File: config.mk
export PLATFORM = asap7
export DESIGN_NAME = axis_frame_sink_flat
export DESIGN_NICKNAME = d
export VERILOG_FILES = /design/src/rtl/axis_frame_sink_if.sv /design/src/rtl/axis_frame_sink.sv /design/src/flat_wrapper.sv
export SDC_FILE = /design/constraint.sdc
export NUM_CORES = 2
export LEC_CHECK = 0
export CORE_MARGIN = 0.5
export CORE_UTILIZATION = 30
export CORNER = BC
export CTS_CLUSTER_SIZE = 40
export DETAILED_ROUTE_END_ITERATION = 10
export DONT_BUFFER_PORTS = 1
export GPL_TIMING_DRIVEN = 0
export HOLD_SLACK_MARGIN = 12.0
export MAX_ROUTING_LAYER = M5
export PLACE_DENSITY_LB_ADDON = 0.1
export SLEW_MARGIN = 5
export SYNTH_ARGS = -nofsm -noshare
export SYNTH_HDL_FRONTEND = slang
export SYNTH_SLANG_ARGS = --single-unit
File: constraint.sdc
# times in ps, capacitances in fF
create_clock -name s00_axis_aclk -period 330 [get_ports s00_axis_aclk]
set_input_delay 16.5 -clock s00_axis_aclk [delete_from_list [all_inputs] [get_ports s00_axis_aclk]]
set_output_delay 16.5 -clock s00_axis_aclk [all_outputs]
set_load 0.5 [all_outputs]
File: src/rtl/axis_frame_sink_if.sv
// AXI-Stream beat bundle between a stream source and axis_frame_sink.
// The master modport drives data, strobes, valid and last, and the slave modport returns ready.
interface axis_frame_sink_if #(
    parameter int DATA_WIDTH = 32
);
    logic [DATA_WIDTH-1:0]   tdata;
    logic [DATA_WIDTH/8-1:0] tstrb;
    logic                    tvalid;
    logic                    tlast;
    logic                    tready;

    modport master (
        output tdata,
        output tstrb,
        output tvalid,
        output tlast,
        input  tready
    );

    modport slave (
        input  tdata,
        input  tstrb,
        input  tvalid,
        input  tlast,
        output tready
    );
endinterface

File: src/rtl/axis_frame_sink.sv
// axis_frame_sink: captures one tlast-terminated AXI-Stream frame into a
// MEM_SIZE-word buffer. It reports completion, the beat count and sticky
// overflow, and exposes a registered read port into the buffer.
// Optional feature macro: AXIS_SINK_TSTRB_EN. When it is defined, only the
// byte lanes whose tstrb bit is set are written. When it is not defined,
// tstrb is ignored and every lane is written on each accepted beat.
module axis_frame_sink #(
    parameter int MEM_SIZE   = 64,
    parameter int ADDR_WIDTH = 12,
    parameter int DATA_WIDTH = 32
) (
    input  logic                  s00_axis_aclk,
    input  logic                  s00_axis_areset,
    input  logic                  s00_axis_enable,
    input  logic                  s00_axis_clear,
    axis_frame_sink_if.slave      s00_axis,
    input  logic [ADDR_WIDTH-1:0] rd_addr,
    output logic [DATA_WIDTH-1:0] rd_data,
    output logic [ADDR_WIDTH-1:0] word_count,
    output logic                  frame_done,
    output logic                  overflow
);
    localparam int LANES  = DATA_WIDTH / 8;
    localparam int MEM_AW = (MEM_SIZE > 1) ? $clog2(MEM_SIZE) : 1;
    localparam logic [ADDR_WIDTH-1:0] MEM_SIZE_A = ADDR_WIDTH'(MEM_SIZE);

    typedef enum logic [1:0] {
        ST_IDLE    = 2'd0,
        ST_RECEIVE = 2'd1,
        ST_DONE    = 2'd2
    } state_t;

    state_t                  state_reg, state_next;
    logic                    tready_reg, tready_next;
    logic [ADDR_WIDTH-1:0]   word_count_reg, word_count_next;
    logic                    frame_done_reg, frame_done_next;
    logic                    overflow_reg, overflow_next;
    logic [DATA_WIDTH-1:0]   rd_data_reg;
    logic                    wr_en;
    logic                    mem_we;
    logic [LANES-1:0]        lane_we;
    logic [MEM_AW-1:0]       wr_addr;
    logic [ADDR_WIDTH-1:0]   count_inc;
    logic                    accept;

    logic [DATA_WIDTH-1:0]   mem [MEM_SIZE];

    assign accept    = s00_axis.tvalid & tready_reg;
    assign count_inc = word_count_reg + ADDR_WIDTH'(1);
    assign wr_addr   = word_count_reg[MEM_AW-1:0];
    // A write is never allowed to reach an address at or beyond the buffer depth.
    assign mem_we    = wr_en & (word_count_reg < MEM_SIZE_A);

    // Per-lane write enables: driven by the strobes, or all set.
    for (genvar gi = 0; gi < LANES; gi++) begin : g_lane
`ifdef AXIS_SINK_TSTRB_EN
        assign lane_we[gi] = s00_axis.tstrb[gi];
`else
        assign lane_we[gi] = 1'b1;
`endif
    end

`ifndef AXIS_SINK_TSTRB_EN
    logic unused_tstrb;
    assign unused_tstrb = ^s00_axis.tstrb;
`endif

    // State and registered status outputs. Reset discards any frame in progress.
    always_ff @(posedge s00_axis_aclk or posedge s00_axis_areset) begin
        if (s00_axis_areset) begin
            state_reg      <= ST_IDLE;
            tready_reg     <= 1'b0;
            word_count_reg <= '0;
            frame_done_reg <= 1'b0;
            overflow_reg   <= 1'b0;
        end else begin
            state_reg      <= state_next;
            tready_reg     <= tready_next;
            word_count_reg <= word_count_next;
            frame_done_reg <= frame_done_next;
            overflow_reg   <= overflow_next;
        end
    end

    // Next-state logic. clear wins over both enable and a simultaneous beat.
    always_comb begin
        state_next      = state_reg;
        tready_next     = tready_reg;
        word_count_next = word_count_reg;
        frame_done_next = frame_done_reg;
        overflow_next   = overflow_reg;
        wr_en           = 1'b0;
        case (state_reg)
            ST_IDLE: begin
                tready_next = 1'b0;
                if (s00_axis_clear) begin
                    word_count_next = '0;
                    frame_done_next = 1'b0;
                    overflow_next   = 1'b0;
                end else if (s00_axis_enable) begin
                    state_next  = ST_RECEIVE;
                    tready_next = (word_count_reg < MEM_SIZE_A);
                end
            end
            ST_RECEIVE: begin
                if (s00_axis_clear) begin
                    state_next      = ST_IDLE;
                    tready_next     = 1'b0;
                    word_count_next = '0;
                    frame_done_next = 1'b0;
                    overflow_next   = 1'b0;
                end else if (accept) begin
                    wr_en           = 1'b1;
                    word_count_next = count_inc;
                    if (s00_axis.tlast) begin
                        // tlast on the last free slot is still a clean frame.
                        state_next      = ST_DONE;
                        tready_next     = 1'b0;
                        frame_done_next = 1'b1;
                    end else if (count_inc == MEM_SIZE_A) begin
                        state_next    = ST_DONE;
                        tready_next   = 1'b0;
                        overflow_next = 1'b1;
                    end
                end
            end
            ST_DONE: begin
                tready_next = 1'b0;
                if (s00_axis_clear) begin
                    state_next      = ST_IDLE;
                    word_count_next = '0;
                    frame_done_next = 1'b0;
                    overflow_next   = 1'b0;
                end
            end
            default: begin
                state_next  = ST_IDLE;
                tready_next = 1'b0;
            end
        endcase
    end

    // Buffer write. This block has no reset so that it maps onto block RAM.
    always_ff @(posedge s00_axis_aclk) begin
        if (mem_we) begin
            for (int i = 0; i < LANES; i++) begin
                if (lane_we[i]) begin
                    mem[wr_addr][i*8 +: 8] <= s00_axis.tdata[i*8 +: 8];
                end
            end
        end
    end

    // Registered read port. A read of an address being written on the same edge returns the old word.
    always_ff @(posedge s00_axis_aclk or posedge s00_axis_areset) begin
        if (s00_axis_areset) begin
            rd_data_reg <= '0;
        end else if (rd_addr < MEM_SIZE_A) begin
            rd_data_reg <= mem[rd_addr[MEM_AW-1:0]];
        end else begin
            rd_data_reg <= '0;
        end
    end

    assign s00_axis.tready = tready_reg;
    assign rd_data         = rd_data_reg;
    assign word_count      = word_count_reg;
    assign frame_done      = frame_done_reg;
    assign overflow        = overflow_reg;
endmodule

File: src/flat_wrapper.sv
// flat-port wrapper written by rule: the top's interface ports become plain ports
module axis_frame_sink_flat 
#(
    parameter int MEM_SIZE   = 64,
    parameter int ADDR_WIDTH = 12,
    parameter int DATA_WIDTH = 32
)
  (s00_axis_aclk, s00_axis_areset, s00_axis_enable, s00_axis_clear, rd_addr, rd_data, word_count, frame_done, overflow, s00_axis_tdata, s00_axis_tstrb, s00_axis_tvalid, s00_axis_tlast, s00_axis_tready);
  axis_frame_sink_if #(.DATA_WIDTH(DATA_WIDTH)) s00_axis_i ();
  input  logic s00_axis_aclk;
  input  logic s00_axis_areset;
  input  logic s00_axis_enable;
  input  logic s00_axis_clear;
  input  logic [ADDR_WIDTH-1:0] rd_addr;
  output logic [DATA_WIDTH-1:0] rd_data;
  output logic [ADDR_WIDTH-1:0] word_count;
  output logic frame_done;
  output logic overflow;
  input wire logic [$bits(s00_axis_i.tdata)-1:0] s00_axis_tdata;
  input wire logic [$bits(s00_axis_i.tstrb)-1:0] s00_axis_tstrb;
  input wire logic [$bits(s00_axis_i.tvalid)-1:0] s00_axis_tvalid;
  input wire logic [$bits(s00_axis_i.tlast)-1:0] s00_axis_tlast;
  output wire logic [$bits(s00_axis_i.tready)-1:0] s00_axis_tready;
  assign s00_axis_i.tdata = s00_axis_tdata;
  assign s00_axis_i.tstrb = s00_axis_tstrb;
  assign s00_axis_i.tvalid = s00_axis_tvalid;
  assign s00_axis_i.tlast = s00_axis_tlast;
  assign s00_axis_tready = s00_axis_i.tready;
  axis_frame_sink #(.MEM_SIZE(MEM_SIZE), .ADDR_WIDTH(ADDR_WIDTH), .DATA_WIDTH(DATA_WIDTH)) u_core (.s00_axis_aclk(s00_axis_aclk), .s00_axis_areset(s00_axis_areset), .s00_axis_enable(s00_axis_enable), .s00_axis_clear(s00_axis_clear), .s00_axis(s00_axis_i), .rd_addr(rd_addr), .rd_data(rd_data), .word_count(word_count), .frame_done(frame_done), .overflow(overflow));
endmodule
==> results.md <==
* Area growth, synth to finish at 8.58%
* Status: finished, violations left
* Pre-CTS setup slack at -133 ps
* Pwr/cell area at between 10000 and 15000 nW/um^2
* Worst setup EP type: register
* DIE WIDTH at 69.8 um
* VDD IR max at between 7000 and 8000 uV
* Library cells used by synthesis at 45
* Critical Path, Cell by Cell: BUFx2 -> INVx2 -> BUFx2 -> BUFx2 -> NAND2x2 -> OA33x2 -> AND3x1 -> OR4x1 -> AND2x2
* CTS Buf Count at roughly 120
* Worst Hold End: u_core.mem[60][16]
* Yosys warns at 1
* Tcrit/Tclk final at 111%
* Unrepaired setup endpoints after global routing: true
* Worst-path clk slew at between 15 and 20 ps
* Core ar. at between 4000 and 5000 sq um
* Vias in the first global route at 97300
* Asr flop ratio synth at around 2.3%
* HP Class: in2reg
* Final slew viol count at 0
* Final setup TNS at -1001 ps
* Largest net degree at the start of global routing at 24
* Initial cell density of the core at approximately 30%
* Clock Sinks at ~2100
* Psw at 6030 uW
* Crit path max fanout at 10
* Req. time, crit path at approximately 420 ps
* Via count at between 100k and 150k
* Placer Congestion at slightly below 0.9
* Register-to-register setup slack at -20 ps
* Post-Route WL at 103000 um
* Comb power frac at 11.9%
* Tot GR Track Use at between 30% and 40%
* DRC viols at 0
* Fin worst setup slack at -37.5 ps
* 1st-pass router iterations at 9
* Reg2reg end: u_core.mem[12][22]
* Io pins at about 100
* Largest family of logic cells by synthesized area: compound AO/OA/AOI/OAI gates
* Simple-gate share of the synthesized area at between 20% and 30%
* Via-per-instance ratio at roughly 11
* Clock tree buffer depth at 4
* Compound-gate portion of the synthesized area at around a quarter
* Drt wl/cell at between 8 and 9 um
* Sequential area share after synthesis at between 40% and 50%
* Crit Path Class: in2reg
* Dominant cell type by area after synthesis: DFFHQNx1
* Max-slew headroom at 33.8%
* Adder-Cell Fraction of Synth Area at 0%
* Setup Skew at approximately 17 ps
* Layout net count at 11700
* Max FFs per register at around 2000
* Max Fclk at 2720 MHz
* Total grt overflow at 0
* Failing checks: setup timing
* Root Buffer: BUFx16f
* Syn Area/Cell at 0.127 sq um
* First-pass GRT wire length at 120000 um
* Tmin final at about 370 ps
* Die Y-Extent at between 60 and 70 um
* Pleak at about 1.1 uW
* Startpoint Class: input pin
* Final Instance Area at around 1500 sq um
* Hold Path Stages at 8
* Worst hold slack at 32.3 ps
* Primary FF master, synth: DFFHQNx1
* DRT iter0 DRCs at between 3000 and 4000
* Crit path DAT at around 460 ps
* Clock power share at between 40% and 50%
* ANT cells at 0
* # port buffers at 0
* Antenna Nets Post-Route at 0
* DIE AREA at approximately 5000 sq um
* Critical Path Slowest Stage Cell: BUFx2
* Switching Fraction at between 20% and 30%
* Final Hold Fails at 0
* Worst skew pair latency at roughly 120 ps
* CTS H-tree lvls at 3
* Max-cap viol count at 0
* Startpoint of the worst hold path: s00_axis_tdata[16]
* Setup violators final at roughly 130
* Crit-path most repeated cell: BUFx2
* CTS tree: built
* FP Rows at about 250
* Worst reg2reg startpoint: u_core.word_count[7]
* Power share of the sequential group at 43.2%
* Placed cell area at ~1400 sq um
* Share of layout cells above drive strength 1 at 34.2%
* Internal power at 16300 uW
* Synth Register Bits at approximately 2100
* Final HPWL DP at about 70000 um
* Worst Tran Pin Value at 212 ps
* Post-synthesis xor/xnor area fraction at 0.0339%
* Top cells by area, synth: DFFHQNx1 42%, NAND2x1 10%, AO21x1 9.2%, OA21x2 7.9%, OA211x2 6.7%
* R2R depth at 9
* CP max stage delay at a little under 60 ps
* Area share of the largest cell type after synthesis at 42.1%
* Post-synthesis cell count at between 10000 and 15000
* Syn Std Cell Area at around 1400 sq um
## routing by layer
| metal | vias to the layer above | global-route usage (%) | routed length (um) |
|---|---|---|---|
| M1 | 38100 | - | - |
| M6 | 0 | - | 0 |
| M3 | 18000 | 44.4 | 43900 |
| M4 | 3140 | 19.0 | 19900 |
| M2 | 80700 | 46.0 | 31700 |
| M5 | 0 | 9.72 | 7200 |
| M7 | - | - | 0 |
## cell families (layout without fill, tap and decap cells)
kind of cell	count (synthesis)	count (layout)
compound gates	3642	3642
xor+xnor	3	3
buf+inv	1913	2488
flops	2097	2097
other cells	1	49
simple gates	3497	3497
## power groups by stage
stage	registers [uW]	clock network [uW]	logic [uW]
after floorplan	9980	0	1180
after global placement	9990	0	2340
after detailed placement	9990	0	2340
after CTS	9660	9850	2440
after global routing	9630	10100	2510
final	9640	10000	2670
## cell usage after synthesis, drive strengths merged, types with 2 or more instances
cell       count
AND2         229
AND3         259
AND4          27
AND5           2
AO21        1493
AO22           5
AO221          7
AO32          20
AO33          11
AOI21         68
AOI211        61
AOI22          7
BUF         1115
DFFASRHQN     49
DFFHQN      2048
INV          798
NAND2       1689
NAND3          5
NOR2         856
OA21        1102
OA211        819
OA22           2
OA33          21
OAI21         17
OAI22          7
OR2          119
OR3          191
OR4          105
OR5           14
XNOR2          3
## cell usage in the layout, fill, tap and decap left out, drive strengths merged, types with 2 or more instances in the layout
master        n
BUF        1659
OA21       1102
AND3        259
AND2        229
AO21       1493
OAI22         7
NAND3         5
TIEHI        49
AO22          5
OA22          2
OA211       819
DFFHQN     2048
OA33         21
OR5          14
OR2         119
AO221         7
OR3         191
AND4         27
INV         826
XNOR2         3
AND5          2
CKINVDC       3
AO33         11
NOR2        856
AOI211       61
DFFASRHQN    49
NAND2      1689
AOI21        68
OR4         105
AO32         20
AOI22         7
OAI21        17
## how the worst max path moves through the flow
stage / start / to / slack (ps)
after floorplan: u_core.state_reg[0] / u_core.mem[9][15] / 69
after global placement: rd_addr[2] / u_core.rd_data[0] / -139
after detailed placement: rd_addr[2] / u_core.rd_data[0] / -133
after CTS: u_core.word_count[7] / u_core.mem[9][25] / 3
after global routing: u_core.word_count[7] / u_core.mem[12][29] / -0.8
final: rd_addr[2] / u_core.rd_data[23] / -38
## stage by stage
| step | std cells | total power, uW | util [%] |
|---|---|---|---|
| final | 12500 | 22300 | 32.7 |
| after global routing | 12500 | 22300 | 32.7 |
| after CTS | 12500 | 22000 | 32.7 |
| after detailed placement | 12000 | 12300 | 30.6 |
| after global placement | 12000 | 12300 | 30.6 |
| after floorplan | 11200 | 11200 | - |
## critical path: cells and delay by family
| family | cells | cell delay [ps] |
|---|---|---|
| AO/OA/AOI/OAI | 1 | 43 |
| buffers and inverters | 4 | 179 |
| AND/OR/NAND/NOR | 4 | 126 |
## cell type report
cell class,instances,area [sq um]
buffer,1115,88.3
clock buffer,189,65.5
clock inverter,31,3.66
fill,22100,3170
inverter,798,35.0
multi-input combinational,7142,681
sequential,2097,616
tap,764,22.3
tie,49,2.14
timing repair buffer,355,26.8
## what timing repair did
action,4_1_cts,5_1_grt
hold buffers,338,0
pin swaps,2,5
resized for setup,20,33
endpoints found under the hold margin,2099,0
endpoints found under the setup margin,985,172
setup buffers,9,6
Power figures use the tool's default switching activity.
